### src/rtl/morra_cinese_if.sv
// Player-facing bus of the morra cinese (rock-paper-scissors) referee.
// Moves and the start strobe go from the master (players/host) to the slave (referee).
// The round and game verdicts go back from the slave to the master.
interface morra_cinese_if;
    logic [1:0] PRIMO;
    logic [1:0] SECONDO;
    logic       INIZIA;
    logic [1:0] MANCHE;
    logic [1:0] PARTITA;

    modport master (
        output PRIMO,
        output SECONDO,
        output INIZIA,
        input  MANCHE,
        input  PARTITA
    );

    modport slave (
        input  PRIMO,
        input  SECONDO,
        input  INIZIA,
        output MANCHE,
        output PARTITA
    );
endinterface

### src/rtl/morra_cinese.sv
// Morra cinese (rock-paper-scissors) referee.
// The referee scores one round per clock and ends the game when one player
// leads by two or more after at least four valid rounds. It also ends the game
// when the configured round limit is reached.
// INIZIA starts or restarts a game. On that cycle {PRIMO,SECONDO}+4 gives the
// round limit (4..19).
// Optional feature: define MORRA_NO_REPEAT_EN to enable the no-repeat rule.
// With this rule, the winner of the last decisive round may not win again with
// the same move. If that player repeats the move, the round is invalid.
module morra_cinese (
    input  logic                 clk,
    input  logic                 rst,
    morra_cinese_if.slave        bus,
    output logic [4:0]           current_state,
    output logic [4:0]           next_state
);

    localparam logic [4:0] IDLE  = 5'b00001;
    localparam logic [4:0] PLAY  = 5'b00010;
    localparam logic [4:0] P1WIN = 5'b00100;
    localparam logic [4:0] P2WIN = 5'b01000;
    localparam logic [4:0] DRAW  = 5'b10000;

    localparam logic [1:0] RES_NONE = 2'b00;
    localparam logic [1:0] RES_P1   = 2'b01;
    localparam logic [1:0] RES_P2   = 2'b10;
    localparam logic [1:0] RES_TIE  = 2'b11;

    // Raw outcome of one round: 00 if either move is missing, else P1/P2/tie.
    function automatic logic [1:0] round_result(input logic [1:0] p, input logic [1:0] s);
        logic [1:0] r;
        if ((p == 2'b00) || (s == 2'b00)) begin
            r = RES_NONE;
        end else if (p == s) begin
            r = RES_TIE;
        end else if (((p == 2'b01) && (s == 2'b11)) ||
                     ((p == 2'b11) && (s == 2'b10)) ||
                     ((p == 2'b10) && (s == 2'b01))) begin
            r = RES_P1;
        end else begin
            r = RES_P2;
        end
        return r;
    endfunction

    logic [4:0]        state_r;
    logic [4:0]        state_s;
    logic [4:0]        max_rounds_r;
    logic [4:0]        rounds_r;
    logic signed [5:0] lead_r;
    logic [1:0]        manche_r;
    logic [1:0]        partita_r;

    logic [4:0]        max_rounds_s;
    logic [4:0]        rounds_s;
    logic signed [5:0] lead_s;
    logic [1:0]        manche_s;
    logic [1:0]        partita_s;

    logic [1:0]        res_s;
    logic              valid_s;
    logic [4:0]        rounds_upd_s;
    logic signed [5:0] lead_upd_s;
    logic              game_over_s;
    logic [1:0]        verdict_s;

`ifdef MORRA_NO_REPEAT_EN
    logic [1:0]        last_winner_r;
    logic [1:0]        last_move_r;
    logic [1:0]        last_winner_s;
    logic [1:0]        last_move_s;
`endif

    // Score the current moves and derive the post-round count, lead and end condition.
    always_comb begin
        res_s   = round_result(bus.PRIMO, bus.SECONDO);
        valid_s = (res_s != RES_NONE);
`ifdef MORRA_NO_REPEAT_EN
        if (((last_winner_r == RES_P1) && (bus.PRIMO == last_move_r)) ||
            ((last_winner_r == RES_P2) && (bus.SECONDO == last_move_r))) begin
            valid_s = 1'b0;
        end else begin
            valid_s = valid_s;
        end
`endif
        rounds_upd_s = rounds_r + 5'd1;
        if (res_s == RES_P1) begin
            lead_upd_s = lead_r + 6'sd1;
        end else if (res_s == RES_P2) begin
            lead_upd_s = lead_r - 6'sd1;
        end else begin
            lead_upd_s = lead_r;
        end
        game_over_s = ((rounds_upd_s >= 5'd4) &&
                       ((lead_upd_s >= 6'sd2) || (lead_upd_s <= -6'sd2))) ||
                      (rounds_upd_s == max_rounds_r);
        if (lead_upd_s > 6'sd0) begin
            verdict_s = RES_P1;
        end else if (lead_upd_s < 6'sd0) begin
            verdict_s = RES_P2;
        end else begin
            verdict_s = RES_TIE;
        end
    end

    // State register; reset beats INIZIA and any round in flight.
    always_ff @(posedge clk) begin
        if (rst) begin
            state_r <= IDLE;
        end else begin
            state_r <= state_s;
        end
    end

    // Next-state logic: INIZIA restarts from anywhere, PLAY exits on a finished game.
    always_comb begin
        state_s = state_r;
        if (bus.INIZIA) begin
            state_s = PLAY;
        end else begin
            case (state_r)
                IDLE:  state_s = IDLE;
                PLAY: begin
                    if (valid_s && game_over_s) begin
                        case (verdict_s)
                            RES_P1:  state_s = P1WIN;
                            RES_P2:  state_s = P2WIN;
                            default: state_s = DRAW;
                        endcase
                    end else begin
                        state_s = PLAY;
                    end
                end
                P1WIN: state_s = P1WIN;
                P2WIN: state_s = P2WIN;
                DRAW:  state_s = DRAW;
                default: state_s = IDLE;
            endcase
        end
    end

    // Output/datapath logic: next values of verdicts, counters and repeat record.
    always_comb begin
        max_rounds_s = max_rounds_r;
        rounds_s     = rounds_r;
        lead_s       = lead_r;
        manche_s     = manche_r;
        partita_s    = partita_r;
`ifdef MORRA_NO_REPEAT_EN
        last_winner_s = last_winner_r;
        last_move_s   = last_move_r;
`endif
        if (bus.INIZIA) begin
            max_rounds_s = {1'b0, bus.PRIMO, bus.SECONDO} + 5'd4;
            rounds_s     = 5'd0;
            lead_s       = 6'sd0;
            manche_s     = RES_NONE;
            partita_s    = RES_NONE;
`ifdef MORRA_NO_REPEAT_EN
            last_winner_s = RES_NONE;
            last_move_s   = 2'b00;
`endif
        end else begin
            case (state_r)
                IDLE: begin
                    manche_s = manche_r;
                end
                PLAY: begin
                    if (valid_s) begin
                        manche_s  = res_s;
                        rounds_s  = rounds_upd_s;
                        lead_s    = lead_upd_s;
                        partita_s = game_over_s ? verdict_s : RES_NONE;
`ifdef MORRA_NO_REPEAT_EN
                        if (res_s == RES_P1) begin
                            last_winner_s = RES_P1;
                            last_move_s   = bus.PRIMO;
                        end else if (res_s == RES_P2) begin
                            last_winner_s = RES_P2;
                            last_move_s   = bus.SECONDO;
                        end else begin
                            last_winner_s = RES_NONE;
                            last_move_s   = 2'b00;
                        end
`endif
                    end else begin
                        manche_s  = RES_NONE;
                        partita_s = RES_NONE;
                    end
                end
                P1WIN, P2WIN, DRAW: begin
                    manche_s = RES_NONE;
                end
                default: begin
                    manche_s  = RES_NONE;
                    partita_s = RES_NONE;
                end
            endcase
        end
    end

    // Datapath registers holding the game context and the registered verdicts.
    always_ff @(posedge clk) begin
        if (rst) begin
            max_rounds_r <= 5'd4;
            rounds_r     <= 5'd0;
            lead_r       <= 6'sd0;
            manche_r     <= RES_NONE;
            partita_r    <= RES_NONE;
`ifdef MORRA_NO_REPEAT_EN
            last_winner_r <= RES_NONE;
            last_move_r   <= 2'b00;
`endif
        end else begin
            max_rounds_r <= max_rounds_s;
            rounds_r     <= rounds_s;
            lead_r       <= lead_s;
            manche_r     <= manche_s;
            partita_r    <= partita_s;
`ifdef MORRA_NO_REPEAT_EN
            last_winner_r <= last_winner_s;
            last_move_r   <= last_move_s;
`endif
        end
    end

    assign bus.MANCHE    = manche_r;
    assign bus.PARTITA   = partita_r;
    assign current_state = state_r;
    assign next_state    = state_s;

endmodule

### src/flat_wrapper.sv
// flat-port wrapper written by rule: the top's interface ports become plain ports
module morra_cinese_flat 
  (clk, rst, current_state, next_state, bus_PRIMO, bus_SECONDO, bus_INIZIA, bus_MANCHE, bus_PARTITA);
  morra_cinese_if bus_i ();
  input  logic clk;
  input  logic rst;
  output logic [4:0] current_state;
  output logic [4:0] next_state;
  input wire logic [$bits(bus_i.PRIMO)-1:0] bus_PRIMO;
  input wire logic [$bits(bus_i.SECONDO)-1:0] bus_SECONDO;
  input wire logic [$bits(bus_i.INIZIA)-1:0] bus_INIZIA;
  output wire logic [$bits(bus_i.MANCHE)-1:0] bus_MANCHE;
  output wire logic [$bits(bus_i.PARTITA)-1:0] bus_PARTITA;
  assign bus_i.PRIMO = bus_PRIMO;
  assign bus_i.SECONDO = bus_SECONDO;
  assign bus_i.INIZIA = bus_INIZIA;
  assign bus_MANCHE = bus_i.MANCHE;
  assign bus_PARTITA = bus_i.PARTITA;
  morra_cinese u_core (.clk(clk), .rst(rst), .bus(bus_i), .current_state(current_state), .next_state(next_state));
endmodule
### config.mk
export PLATFORM = asap7
export DESIGN_NAME = morra_cinese_flat
export DESIGN_NICKNAME = d
export VERILOG_FILES = /design/src/rtl/morra_cinese_if.sv /design/src/rtl/morra_cinese.sv /design/src/flat_wrapper.sv
export SDC_FILE = /design/constraint.sdc
export NUM_CORES = 1
export LEC_CHECK = 0
export BUFFER_PORTS_ARGS = -buffer_cell BUFx2_ASAP7_75t_R
export CAP_MARGIN = 40
export CORE_MARGIN = 1
export CORE_UTILIZATION = 40
export CORNER = BC
export CTS_CLUSTER_DIAMETER = 5
export CTS_CLUSTER_SIZE = 14
export DETAILED_ROUTE_END_ITERATION = 7
export GPL_TIMING_DRIVEN = 0
export MAX_ROUTING_LAYER = M5
export SLEW_MARGIN = 20
export SYNTH_ARGS = -nofsm -noshare
export SYNTH_HDL_FRONTEND = slang
export SYNTH_SLANG_ARGS = --single-unit
### constraint.sdc
# times in ps, capacitances in fF
create_clock -name clk -period 385 [get_ports clk]
set_input_delay 77 -clock clk [delete_from_list [all_inputs] [get_ports clk]]
set_output_delay 77 -clock clk [all_outputs]
set_load 2 [all_outputs]
# Word-level counts from Yosys, hierarchy flattened

Cells that the tools add are included.

Word-level logic and storage cells: 64
Output and inout bits: 14
Bits in registers: 25

Muxes and demuxes: 16
Reduce and logical (&&, ||, !) cells: 16
Eq/ne operators: 17
Order comparisons: 5
Add/sub/neg operators: 4

Operators with widths:

| kind                                                                              | number |
|---|---|
| 5-bit one-hot mux with 4 select lines                                             | 1 |
| 2-bit 2-to-1 mux                                                                  | 7 |
| 2-bit equality test (second input constant)                                       | 6 |
| 6-bit 2-to-1 mux                                                                  | 2 |
| 5-bit 2-to-1 mux                                                                  | 2 |
| 5-bit one-hot mux with 2 select lines                                             | 1 |
| 2-bit by 1-bit equality test with 1-bit output (second input constant)            | 4 |
| 2-bit one-hot mux with 2 select lines                                             | 2 |
| 6-bit by 2-bit adder with 6-bit output (second input constant)                    | 1 |
| 6-bit by 3-bit >= comparator with 1-bit output (second input constant)            | 1 |
| 6-bit by 1-bit > comparator with 1-bit output (second input constant)             | 1 |
| 6-bit by 2-bit less-or-equal comparator with 1-bit output (second input constant) | 1 |
| 6-bit by 1-bit less-than comparator with 1-bit output (second input constant)     | 1 |
| 6-bit by 2-bit subtractor with 6-bit output (second input constant)               | 1 |
| 4-bit by 3-bit adder with 5-bit output (second input constant)                    | 1 |
| 5-bit by 1-bit adder with 5-bit output (second input constant)                    | 1 |
| 5-bit by 1-bit equality test with 1-bit output (second input constant)            | 1 |
| 5-bit by 2-bit equality test with 1-bit output (second input constant)            | 1 |
| 5-bit by 3-bit equality test with 1-bit output (second input constant)            | 1 |
| 5-bit by 4-bit equality test with 1-bit output (second input constant)            | 1 |
| 5-bit equality test                                                               | 1 |
| 5-bit equality test (second input constant)                                       | 1 |
| 5-bit by 3-bit >= comparator with 1-bit output (second input constant)            | 1 |
| 1-bit logical AND                                                                 | 5 |
| 8 further kinds                                                                   | 13 |

# Logic depth before layout (Yosys ltp)

Gate-level depths: netlist (run 1).

Depth in word-level cells: 18
Depth in mapped cells: 9
Gate-level depth less buffers: 8

# Least setup slack after synthesis (run 1)

OpenSTA, ideal clock, no wires.

Path kind: in2out
Start point: input port bus_PRIMO[1]
End point: output port next_state[2]
Data required time: 308.0 ps
Data arrival time: 267.5 ps
Stages on the path: 9
Slack: 40.5 ps
Cell sequence: BUFx6f > AND2x4 > XNOR2x1 > AND4x2 > OR3x2 > AND3x1 > AOI221x1 > OR3x2 > AOI21x1

Word-level cells in the longest chain between the ends: 18
Elaborated cells between the ends (all ways): 35
Classes of those cells: order compare (4); eq/ne (8); mux (11); reduce/logical (12)

RTL lines:

| element                                                                                      | RTL line                                 | source |
|---|---|---|
| start, declared                                                                              | flat_wrapper.sv:9                        | `input wire logic [$bits(bus_i.PRIMO)-1:0] bus_PRIMO;` |
| 2-bit by 1-bit equality test with 1-bit output / 2-bit equality test (equally long branches) | morra_cinese.sv:36, morra_cinese.sv:37   |  |
| 1-bit logical AND (on tied branches)                                                         | morra_cinese.sv:36, morra_cinese.sv:37   |  |
| 1-bit logical OR                                                                             | morra_cinese.sv:36                       | `end else if (((p == 2'b01) && (s == 2'b11)) \|\|` |
| 1-bit logical OR                                                                             | morra_cinese.sv:37                       | `((p == 2'b11) && (s == 2'b10)) \|\|` |
| 2-bit 2-to-1 mux                                                                             | morra_cinese.sv:36                       |  |
| 2-bit 2-to-1 mux                                                                             | morra_cinese.sv:34                       | `end else if (p == s) begin` |
| 2-bit 2-to-1 mux (*)                                                                         | morra_cinese.sv:32                       | `if ((p == 2'b00) \|\| (s == 2'b00)) begin` |
| 2-bit equality test                                                                          | morra_cinese.sv:89                       | `end else if (res_s == RES_P2) begin` |
| [2 not listed]                                                                               | n/a                                      |  |
| 6-bit by 1-bit less-than comparator with 1-bit output, or another cell as far along          | morra_cinese.sv:99                       | `end else if (lead_upd_s < 6'sd0) begin` |
| 1-bit 2-to-1 mux / 1-bit logical OR (equally long branches)                                  | morra_cinese.sv:99, morra_cinese.sv:95   |  |
| 2-bit 2-to-1 mux / 1-bit logical AND (equally long branches)                                 | morra_cinese.sv:97, morra_cinese.sv:94   |  |
| 2-bit equality test, or another cell as far along                                            | morra_cinese.sv:125                      | `case (verdict_s)` |
| 5-bit one-hot mux with 2 select lines / 1-bit logical AND (equally long branches)            | morra_cinese.sv:125, morra_cinese.sv:124 |  |
| 5-bit 2-to-1 mux (*)                                                                         | morra_cinese.sv:124                      | `if (valid_s && game_over_s) begin` |
| 5-bit one-hot mux with 4 select lines (*)                                                    | morra_cinese.sv:121                      | `case (state_r)` |
| 5-bit 2-to-1 mux (*)                                                                         | morra_cinese.sv:118                      | `if (bus.INIZIA) begin` |
| end, declared                                                                                | flat_wrapper.sv:8                        | `output logic [4:0] next_state;` |

Every way passes the cells marked *; elsewhere a longest branch is shown, timed or not.

# Worst setup path after layout (run 1)

Start point: input port bus_SECONDO[0]
End point: output port next_state[2]

Word-level cells in the longest chain between the ends: 18
Elaborated cells between the ends (all ways): 35
Classes of those cells: order compare (4); eq/ne (8); mux (11); reduce/logical (12)

RTL lines:

| element                                                                             | RTL line                                 | source |
|---|---|---|
| start, declared                                                                     | flat_wrapper.sv:10                       | `input wire logic [$bits(bus_i.SECONDO)-1:0] bus_SECONDO;` |
| 2-bit equality test (on tied branches)                                              | morra_cinese.sv:36, morra_cinese.sv:37   |  |
| 1-bit logical AND (on tied branches)                                                | morra_cinese.sv:36, morra_cinese.sv:37   |  |
| 1-bit logical OR                                                                    | morra_cinese.sv:36                       |  |
| 1-bit logical OR                                                                    | morra_cinese.sv:37                       |  |
| 2-bit 2-to-1 mux                                                                    | morra_cinese.sv:36                       |  |
| 2-bit 2-to-1 mux                                                                    | morra_cinese.sv:34                       |  |
| 2-bit 2-to-1 mux (*)                                                                | morra_cinese.sv:32                       |  |
| 2-bit equality test                                                                 | morra_cinese.sv:89                       |  |
| [2 not listed]                                                                      | n/a                                      |  |
| 6-bit by 1-bit less-than comparator with 1-bit output, or another cell as far along | morra_cinese.sv:99                       |  |
| 1-bit 2-to-1 mux / 1-bit logical OR (equally long branches)                         | morra_cinese.sv:99, morra_cinese.sv:95   |  |
| 2-bit 2-to-1 mux / 1-bit logical AND (equally long branches)                        | morra_cinese.sv:97, morra_cinese.sv:94   |  |
| 2-bit equality test, or another cell as far along                                   | morra_cinese.sv:125                      |  |
| 5-bit one-hot mux with 2 select lines / 1-bit logical AND (equally long branches)   | morra_cinese.sv:125, morra_cinese.sv:124 |  |
| 5-bit 2-to-1 mux (*)                                                                | morra_cinese.sv:124                      |  |
| 5-bit one-hot mux with 4 select lines (*)                                           | morra_cinese.sv:121                      |  |
| 5-bit 2-to-1 mux (*)                                                                | morra_cinese.sv:118                      |  |

Marks and branches as above.

==> results.md, run 1 <==
- Status: completed
- Worst hold path type: primary input to flip-flop
- Core area: 66.05 um^2
- Worst-margin pin slew: 69.16 ps
- CTS Root Cell: BUFx2
- Kind of critical path: primary input to output pin
- Die W: 10.20 um
- Syn. warnings: 1
- DR iter-0 viols: 25
- Post-route ant nets: 0
- Row cnt: 30
- Total gr overflow: 0
- Crit path from: bus_SECONDO[0]
- CTS tree: done
- Final period util: 97.13%
- DR vias/cell: 6.203
- Multi-input logic area: 17.16 um^2
- Vias after detailed routing: 1,861
- WHS Endpoint: u_core.current_state[1]
- Register area share after synthesis: 27.10%
- CTS Buf Count: 3
- Mapped Nets: 226
- Cts-stage hold buffer count: 0
- Worst hold slack: 47.21 ps
- Largest net degree at the start of global routing: 15
- DRT Pass-1 Iters: 2
- Final Wtd Congestion: 0.5391
- Critical path startpoint category: primary input
- Synth area leader: DFFHQNx1
- RSZ-0062 raised after global routing: no
- IO Count: 21
- WL/cell: 1.520 um
- R2r startpoint: u_core.lead_r[0]
- #FFs+latches synth: 25
- Vias in the first global route: 1,700
- CP Max Fanout: 7
- Synthesized cell area: 26.90 um^2
- Maxcap violations: 0
- Final wirelength: 456 um
- Worst EP required: 308 ps
- Worst-path clk slew: 33 ps
- Post-cts sizing count: 0
- Setup TNS: 0 ps
- Worst-skew pair later-pin latency: 38 ps
- Worst R2R Path Depth: 9
- Final Setup Violations: 0
- Final instance area: 30.34 um^2
- Reg-to-reg endpoint: u_core.current_state[2]
- Final Max Slew Viols: 0
- Yosys cell types: 39
- Slew Limit Headroom: 78.39%
- Post-Syn Instances: 219
- Arrival time worst endpoint: 297 ps
- Hold wc startpoint: rst
- Initial Util: 40.73%
- Clock Skews: 3.462 ps
- H-tree levels: 1
- Die height: 10.20 um
- Largest vdd supply drop: 0.001285 V
- Top cell type's share of synthesized area: 27.10%
- DIE AREA: 104.0 um^2
- Async S/R FF share, synth: 0%
- Filler cells: 383
- Min-Delay Path Depth: 2
- Register Area: 7.290 um^2
- Fmax: 2674 MHz
- FF-to-FF setup slack: 143 ps
- Minimum clock period: 374.0 ps
- Avg Inst Size Synth: 0.1228 um^2
- CTS Buffer Depth: 2
- Count leader, synth: INVx1
- Ratio of cells with drive above 1 in the final layout: 40.83%
- Leak: 20.83 nW
- Cell Area, Placed: 29.89 um^2
- PortBufs: 17
- Final core utilization: 45.94%
- First-pass GRT wire length: 774 um
- Top_reg_cell synth: DFFHQNx1
- Gr usage total: 7.573%
- Area growth, synth to finish: 12.79%
- Power Dens Cells: 6809 nW/um^2
- Fin. Hold Viols: 0
- HPWL Detailed: 358.4 um
- Setup bufs post-CTS: 0
- Clk sinks: 25
- Layout Nets: 248
- Critical Path End Type: output pin
- DRC Markers: 0
- Synth top area cells: DFFHQNx1 27%, AND2x2 5.9%, OA21x2 4.9%, XOR2x2 4.8%, AND3x1 4.6%
- Commonest cells in the netlist: 28 x INVx1, 25 x DFFHQNx1, 18 x AND2x2
- Antenna cell count: 0
==> critical path: stages <==
cell and delay (ps):
BUFx2 17, AND2x4 20, XNOR2x1 23, AND4x2 36, OR3x2 18, AND3x1 21
AOI221x1 23, OR3x2 33, AOI21x1 9, BUFx2 16
==> layout make-up <==
cell class | count | area share [%]
multi-input combinational | 156 | 56.56
sequential | 25 | 24.03
tap | 60 | 5.766
timing repair buffer | 17 | 4.085
buffer | 10 | 4.037
inverter | 28 | 4.037
clock buffer | 4 | 1.490
==> through the flow <==
step / setup WS (ps) / power (W) / cells
2_1_floorplan: 40.49 / 0.0001445 / 219
3_3_place_gp: 11.33 / 0.0001505 / 296
5_1_grt: 3.890 / 0.0002119 / 300
4_1_cts: 11.04 / 0.0002073 / 300
3_5_place_dp: 11.39 / 0.0001506 / 296
6_report: 11.03 / 0.0002066 / 300
==> report_power, final <==
group | leakage, nW | switching, W | total (W) | internal [W]
Sequential | 4.05 | 0.00000179 | 0.000101 | 0.0000994
Combinational | 16.4 | 0.0000238 | 0.0000454 | 0.0000216
Clock | 0.359 | 0.0000316 | 0.0000600 | 0.0000284
Total | 20.8 | 0.0000572 | 0.000207 | 0.000149
==> cells in the final DEF, fill, tap and decap left out, types with 7 or more instances in the layout <==
cell       n
OA21x2    13
OR3x1     10
XOR2x2     8
AO21x1     7
NOR2x1    11
BUFx2     22
DFFHQNx1  25
INVx1     28
AND2x2    18
AND3x1    14
AOI21x1    8
NAND2x1   13
==> worst max-delay path by stage <==
stage	to	slack [ps]	depth (start not counted)
final	next_state[2]	11	10
after global routing	next_state[2]	4	10
after CTS	next_state[2]	11	10
after detailed placement	next_state[2]	11	10
after floorplan	next_state[2]	40	9
after global placement	next_state[2]	11	10
==> metal layers <==
layer	wire (um)	up-vias	global-route usage, %
M5	7	0	1.334
M4	26	8	1.522
M3	209	51	11.39
M6	0	0	-
M1	-	790	-
M2	213	1012	14.00
M7	0	-	-
==> sequential cells by signal, summed over array words and instances (netlist names) <==
name                  cells
u_core.bus.MANCHE         2
u_core.bus.PARTITA        2
u_core.current_state      5
u_core.lead_r             6
u_core.max_rounds_r       5
u_core.rounds_r           5
==> cell families (layout without fill, tap and decap cells) <==
logic type / count (synthesis) / in the layout / share of synthesized area (%)
simple gates: 93 / 93 / 33.22
compound gates: 49 / 49 / 22.17
buf+inv: 38 / 59 / 9.106
flops: 25 / 25 / 27.10
xor+xnor: 14 / 14 / 8.401
No activity file was read; power rests on OpenSTA's default activity.
==> run 2, diff against run 1 <==
--- a/config.mk
+++ b/config.mk
@@ -5,11 +5,13 @@
 export SDC_FILE = /design/constraint.sdc
 export NUM_CORES = 1
 export LEC_CHECK = 0
+export ABC_AREA = 1
 export BUFFER_PORTS_ARGS = -buffer_cell BUFx2_ASAP7_75t_R
 export CAP_MARGIN = 40
 export CORE_MARGIN = 1
 export CORE_UTILIZATION = 40
 export CORNER = BC
+export CTS_BUF_LIST = BUFx8_ASAP7_75t_R
 export CTS_CLUSTER_DIAMETER = 5
 export CTS_CLUSTER_SIZE = 14
 export DETAILED_ROUTE_END_ITERATION = 7
==> results.md, run 2 <==
- Status: completed
- Worst EP required: 308 ps (about the same)
- DIE AREA: 105.1 um^2 (+1.0%)
- Synth top area cells: DFFHQNx1 27%, AOI21x1 9.0%, NOR2x1 6.7%, INVx1 6.6%, XOR2x2 6.5%
- Cell Area, Placed: 30.17 um^2 (+0.93%)
- WL/cell: 1.414 um (-7.0%)
- Antenna cell count: 0 (unchanged)
- Largest vdd supply drop: 0.002320 V (+81%)
- #FFs+latches synth: 25 (unchanged)
- CTS Buffer Depth: 2 (unchanged)
- H-tree levels: 1 (unchanged)
- Final wirelength: 468 um (+2.6%)
- Core area: 66.48 um^2 (+0.66%)
- Register area share after synthesis: 26.75% (-0.35 points)
- Die W: 10.25 um (+0.52%)
- Synth area leader: DFFHQNx1
- Ratio of cells with drive above 1 in the final layout: 37.64% (-3.2 points)
- Power Dens Cells: 7580 nW/um^2 (+11%)
- Die height: 10.25 um (+0.52%)
- Maxcap violations: 0 (unchanged)
- Most flops, register: u_core.lead_r
- Complex-gate fraction of the synthesized area: 26.70% (+4.5 points)
- Post-synthesis xor/xnor area fraction: 7.705% (-0.70 points)
- First-pass GRT wire length: 766 um (-1.0%)
- Top_reg_cell synth: DFFHQNx1
- Slowest-stage cell, CP: OAI21x1
- Final instance area: 32.83 um^2 (+8.2%)
- Final Setup Violations: 0 (unchanged)
- Critical Path End Type: output pin
- Largest stage delay on the critical path: 28 ps (-8 ps)
- Fin. Hold Viols: 0 (unchanged)
- PortBufs: 16 (-1)
- Final Max Slew Viols: 0 (unchanged)
- RSZ-0062 raised after global routing: no
- Final Wtd Congestion: 0.5652 (+4.8%)
- Top cell type's share of synthesized area: 26.75% (-0.35 points)
- Slew Limit Headroom: 80.95% (+2.6 points)
- Worst-margin pin slew: 60.95 ps (-8.207 ps)
- Adder-Cell Fraction of Synth Area: 0% (unchanged)
- Clock Skews: 2.711 ps (-0.7510 ps)
- Most common cell after layout, fill and taps aside: INVx1
- Final period util: 97.59% (+0.46 points)
- Kind of critical path: primary input to output pin
- Largest net degree at the start of global routing: 14 (-1)
- Area growth, synth to finish: 20.49%
- CTS Buf Count: 3 (unchanged)
- Setup TNS: 0 ps (unchanged)
- Clk sinks: 25 (unchanged)
- Syn. warnings: 1 (unchanged)
- Critical path startpoint category: primary input
- Async S/R FF share, synth: 0% (unchanged)
- Top cell by count, worst path: OAI21x1
- Row cnt: 30 (unchanged)
- Post-route ant nets: 0 (unchanged)
- Minimum clock period: 375.7 ps (+1.757 ps)
- Yosys cell types: 31 (-21%)
- Vias after detailed routing: 1,928 (+3.6%)
- HPWL Detailed: 369.2 um (+3.0%)
- Cts-stage hold buffer count: 0 (unchanged)
- DR vias/cell: 5.825 (-6.1%)
- IO Count: 21 (unchanged)
- Worst-path clk slew: 16 ps (-17 ps)
- DR iter-0 viols: 19 (-24%)
- Largest family of logic cells by synthesized area: simple AND/OR/NAND/NOR gates
- Simple-Gate Fraction of Synth Area: 28.41% (-4.8 points)
- Count leader, synth: INVx1
- Filler cells: 372 (-2.9%)
- Commonest cells in the netlist: 41 x INVx1, 25 x DFFHQNx1, 21 x AOI21x1, 21 x NOR2x1, 20 x NAND2x1
- Arrival time worst endpoint: 299 ps (+2 ps)
- CTS Root Cell: BUFx8
- Vias in the first global route: 1,752 (+3.1%)
- Synthesized cell area: 27.25 um^2 (+1.3%)
- CP Max Fanout: 9 (+2)
- Leak: 21.38 nW (+2.7%)
- Layout Nets: 279 (+13%)
- Post-Syn Instances: 231 (+5.5%)
- Commonest non-fill, non-tap cells in the layout: 40 x INVx1, 25 x DFFHQNx1, 22 x BUFx3
- Max FFs per register: 6 (unchanged)
- Total gr overflow: 0 (unchanged)
- Critical path cell sequence: BUFx6f -> XOR2x2 -> OAI21x1 -> BUFx3 -> OAI21x1 -> NAND3x1 -> NAND2x1 -> NOR2x1 -> INVx3 -> NOR2x2 -> OAI21x1 -> NAND3x1 -> AOI21x1 -> BUFx3
- DRC Markers: 0 (unchanged)
- CTS tree: done
- Mapped Nets: 238 (+5.3%)
- Fmax: 2662 MHz (-0.47%)
- Gr usage total: 7.490% (-0.083 points)
- Initial Util: 40.99% (+0.26 points)
- Worst-skew pair later-pin latency: 36 ps (-2 ps)
- Worst hold path type: flip-flop to flip-flop
- DRT Pass-1 Iters: 2 (unchanged)
- Avg Inst Size Synth: 0.1180 um^2 (-4.0%)
[run 2: routing by layer]
layer / track usage [%] / wire, um
M2: 13.16 / 194
M3: 11.68 / 231
M4: 1.791 / 34
M5: 1.243 / 7
M6: - / 0
M7: - / 0
[run 2: stage by stage]
step | util [%] | total power (W) | cells | setup slack [ps] | hold slack [ps]
CTS | 47.79 | 0.0002430 | 322 | 0.06270 | 39.26
finish | 49.39 | 0.0002489 | 331 | 9.274 | 39.06
detailed placement | 45.37 | 0.0001709 | 307 | -15.89 | 38.87
floorplan | - | 0.0001635 | 231 | 21.78 | 37.50
global placement | 45.37 | 0.0001709 | 307 | -16.04 | 38.70
global route | 49.39 | 0.0002552 | 331 | 0.2561 | 40.26
[run 2: path summary, 6_finish.rpt]
check	startpoint	end	slack, ps	cells after the start
setup reg to reg	u_core.lead_r[0]	u_core.current_state[4]	113	14
hold / removal	u_core.max_rounds_r[2]	u_core.max_rounds_r[2]	39	1
setup / recovery	bus_PRIMO[0]	next_state[2]	9	14
hold reg to reg	u_core.max_rounds_r[2]	u_core.max_rounds_r[2]	39	1
[run 2: final cells by class]
| class | count | area (um^2) | area share [%] |
|---|---|---|---|
| inverter | 46 | 2.143 | 6.528 |
| tap | 60 | 1.750 | 5.329 |
| multi-input combinational | 153 | 17.18 | 52.31 |
| clock inverter | 1 | 0.04374 | 0.1332 |
| sequential | 25 | 7.290 | 22.20 |
| timing repair buffer | 36 | 3.062 | 9.325 |
| clock buffer | 3 | 0.5249 | 1.599 |
| buffer | 7 | 0.8456 | 2.575 |
[run 2: timing repair]
action                     in CTS  in global routing
gates cloned                    0                  0
pin swaps                       6                 19
setup endpoints to repair       4                  3
gates resized for setup         1                  8
setup buffers                  11                  9
[run 2: kinds of logic after synthesis]
logic type,count (synthesis)
and+or+nand+nor,75
AOI/OAI and AO/OA,65
DFF,25
xor gates and xnor gates,13
buffers and inverters,53
[run 2: report_power, final]
group	internal, W	total (W)	switching [W]
Clock	0.0000362	0.0000689	0.0000327
Sequential	0.000101	0.000102	0.00000164
Combinational	0.0000353	0.0000776	0.0000423
Total	0.000172	0.000249	0.0000766
[run 2: critical path, delay by kind of cell]
kind | cells | cell delay, ps
AO/OA/AOI/OAI | 4 | 65
XOR/XNOR | 1 | 22
buffers and inverters | 4 | 57
AND/OR/NAND/NOR | 5 | 73
==> run 3, diff against run 2 <==
==> constraint.sdc (replaced) <==
# times in ps, capacitances in fF
create_clock -name clk -period 430 [get_ports clk]
set_input_delay 86 -clock clk [delete_from_list [all_inputs] [get_ports clk]]
set_output_delay 86 -clock clk [all_outputs]
set_load 2 [all_outputs]
==> results.md, run 3 (synthesis results as in run 2) <==
- WL/cell: 1.450 um (+2.6%)
- Row cnt: 30 (unchanged)
- Status: completed
- Total gr overflow: 0 (unchanged)
- Critical Path End Type: output pin
- Power Dens Cells: 6866 nW/um^2 (-9.4%)
- Final period util: 96.77%
- Clock Skews: 2.617 ps (-0.09386 ps)
- Leak: 19.20 nW (-10%)
- Worst-path clk slew: 15 ps (about the same)
- Gr usage total: 7.316% (-0.17 points)
- Worst-skew pair later-pin latency: 36 ps (about the same)
- Layout Nets: 259 (-7.2%)
- Final wirelength: 451 um (-3.6%)
- Placement Setup Slack: 11.11 ps (+27.00 ps)
- Maxcap violations: 0 (unchanged)
- Net Switching: 0.00006567 W (-14%)
- Setup TNS: 0 ps (unchanged)
- Most flops, register: u_core.lead_r
- DR iter-0 viols: 21 (+2)
- Seq pwr share: 43.5% (+2.4 points)
- Area growth, synth to finish: 12.79%
- Post-cts sizing count: 0 (-1)
- CTS Root Cell: BUFx8
- PortBufs: 16 (unchanged)
- Clk sinks: 25 (unchanged)
- Largest vdd supply drop: 0.002040 V (-12%)
- Switch share: 31.12% (+0.33 points)
- Internal Power: 0.0001453 W (-16%)
- DRT Pass-1 Iters: 3 (+1)
- Post-route ant nets: 0 (unchanged)
- Final core utilization: 46.23% (-3.2 points)
- Kind of critical path: primary input to output pin
- Vias in the first global route: 1,685 (-3.8%)
- Worst hold path type: flip-flop to flip-flop
- CTS Buffer Depth: 2 (unchanged)
- RSZ-0062 raised after global routing: no
- Final WS setup: 13.91 ps (+4.633 ps)
- Fmax: 2403 MHz
- Slowest-stage cell, CP: OAI21x1
- Buf/Inv on CP: 3 (-1)
- Largest net degree at the start of global routing: 14 (unchanged)
- CTS tree: done
- DR vias/cell: 5.788 (-0.64%)
- Arrival time worst endpoint: 330 ps (+31 ps)
- IO Count: 21 (unchanged)
- HPWL Detailed: 369.2 um (unchanged)
- Most common cell after layout, fill and taps aside: INVx1
- Commonest non-fill, non-tap cells in the layout: 42 x INVx1, 25 x DFFHQNx1, 21 x NOR2x1, 21 x AOI21x1
- H-tree levels: 1 (unchanged)
- Worst EP required: 344 ps (+36 ps)
- M2 wire length: 193 um (-0.52%)
- Initial Util: 40.99% (unchanged)
- Max FFs per register: 6 (unchanged)
- Antenna cell count: 0 (unchanged)
- Logic pwr share: 27.5% (-3.7 points)
- Cts-stage hold buffer count: 0 (unchanged)
- Post-Layout Cell Count: 311 (-6.0%)
- Ratio of cells with drive above 1 in the final layout: 31.47% (-6.2 points)
- Delay-heaviest family, CP: compound AO/OA/AOI/OAI gates
- Worst-margin pin slew: 63.47 ps (+2.514 ps)
- Core area: 66.48 um^2 (unchanged)
- CP Max Fanout: 7 (-2)
- DRC Markers: 0 (unchanged)
- Clock power share: 29.1% (+1.4 points)
- WL M3: 216 um (-6.5%)
- Largest stage delay on the critical path: 31 ps (+3 ps)
- Critical path cell sequence: BUFx2 -> XOR2x2 -> OAI21x1 -> NOR2x2 -> AOI21x1 -> XOR2x1 -> INVx2 -> NAND2x2 -> NOR2x2 -> OAI21x1 -> NAND3x1 -> AOI21x1 -> BUFx2
- Die height: 10.25 um (unchanged)
- CTS Buf Count: 3 (unchanged)
- Worst hold slack: 39.07 ps (+0.004100 ps)
- Die W: 10.25 um (unchanged)
- Final Wtd Congestion: 0.5652 (unchanged)
- Setup bufs post-CTS: 0 (-11)
- Critical path startpoint category: primary input
- DIE AREA: 105.1 um^2 (unchanged)
- First-pass GRT wire length: 746 um (-2.6%)
- Slew Limit Headroom: 80.17% (-0.79 points)
- Final Setup Violations: 0 (unchanged)
- Vias after detailed routing: 1,800 (-6.6%)
- Placed insts: 307 (unchanged)
- Final Max Slew Viols: 0 (unchanged)
- Fin. Hold Viols: 0 (unchanged)
- Minimum clock period: 416.1 ps
- Wire length on M4: 33 um (-2.9%)
-- run 3: worst reg2reg max path: stages (launching register included) --
cell and delay [ps]:
DFFHQNx1 50, NOR2x1 25, NAND3x1 21, NOR2x1 11, NAND2x1 17, OAI21x1 15, XOR2x2 29, NAND2x1 14
OAI21x1 9, OAI21x1 29, NAND3x1 18, AOI21x1 12
-- run 3: worst paths after layout --
kind                                              from                      end  slack [ps]  cells past startpoint
worst max register to register        u_core.lead_r[0]  u_core.current_state[3]         172                     11
worst min-delay path            u_core.max_rounds_r[2]   u_core.max_rounds_r[2]          39                      1
worst max-delay path                    bus_SECONDO[1]            next_state[4]          14                     13
worst min register to register  u_core.max_rounds_r[2]   u_core.max_rounds_r[2]          39                      1
-- run 3: routing by layer --
layer | up-vias | global-route usage (%) | share of wire [%]
M3 | 62 | 11.19 | 48
M1 | 782 | - | -
M7 | - | - | 0
M6 | 0 | - | 0
M5 | 0 | 1.243 | 1.6
M2 | 946 | 13.05 | 43
M4 | 10 | 1.791 | 7.3
-- run 3: area by class of cell --
type,count,area [um^2]
plain buffers,7,0.7290
clock buffers,3,0.5249
clock inverters,1,0.04374
fillers,367,35.75
inverters,46,2.114
multi-input cells,153,17.12
flip-flops and latches,25,7.290
well taps,60,1.750
repair buffers,16,1.166
-- run 3: power groups by stage --
stage | clock [W] | combinational, W | sequential, W
finish | 0.0000613 | 0.0000579 | 0.0000918
global route | 0.0000643 | 0.0000607 | 0.0000919
CTS | 0.0000623 | 0.0000585 | 0.0000919
detailed placement | 0 | 0.0000583 | 0.0000947
global placement | 0 | 0.0000584 | 0.0000947
floorplan | 0 | 0.0000518 | 0.0000946
-- run 3: through the flow --
| stage | power [W] | cell area [um^2] |
|---|---|---|
| finish | 0.0002110 | 30.73 |
| detailed placement | 0.0001530 | 30.17 |
| global route | 0.0002169 | 30.73 |
| floorplan | 0.0001464 | 27.25 |
| global placement | 0.0001530 | 30.17 |
| CTS | 0.0002126 | 30.73 |
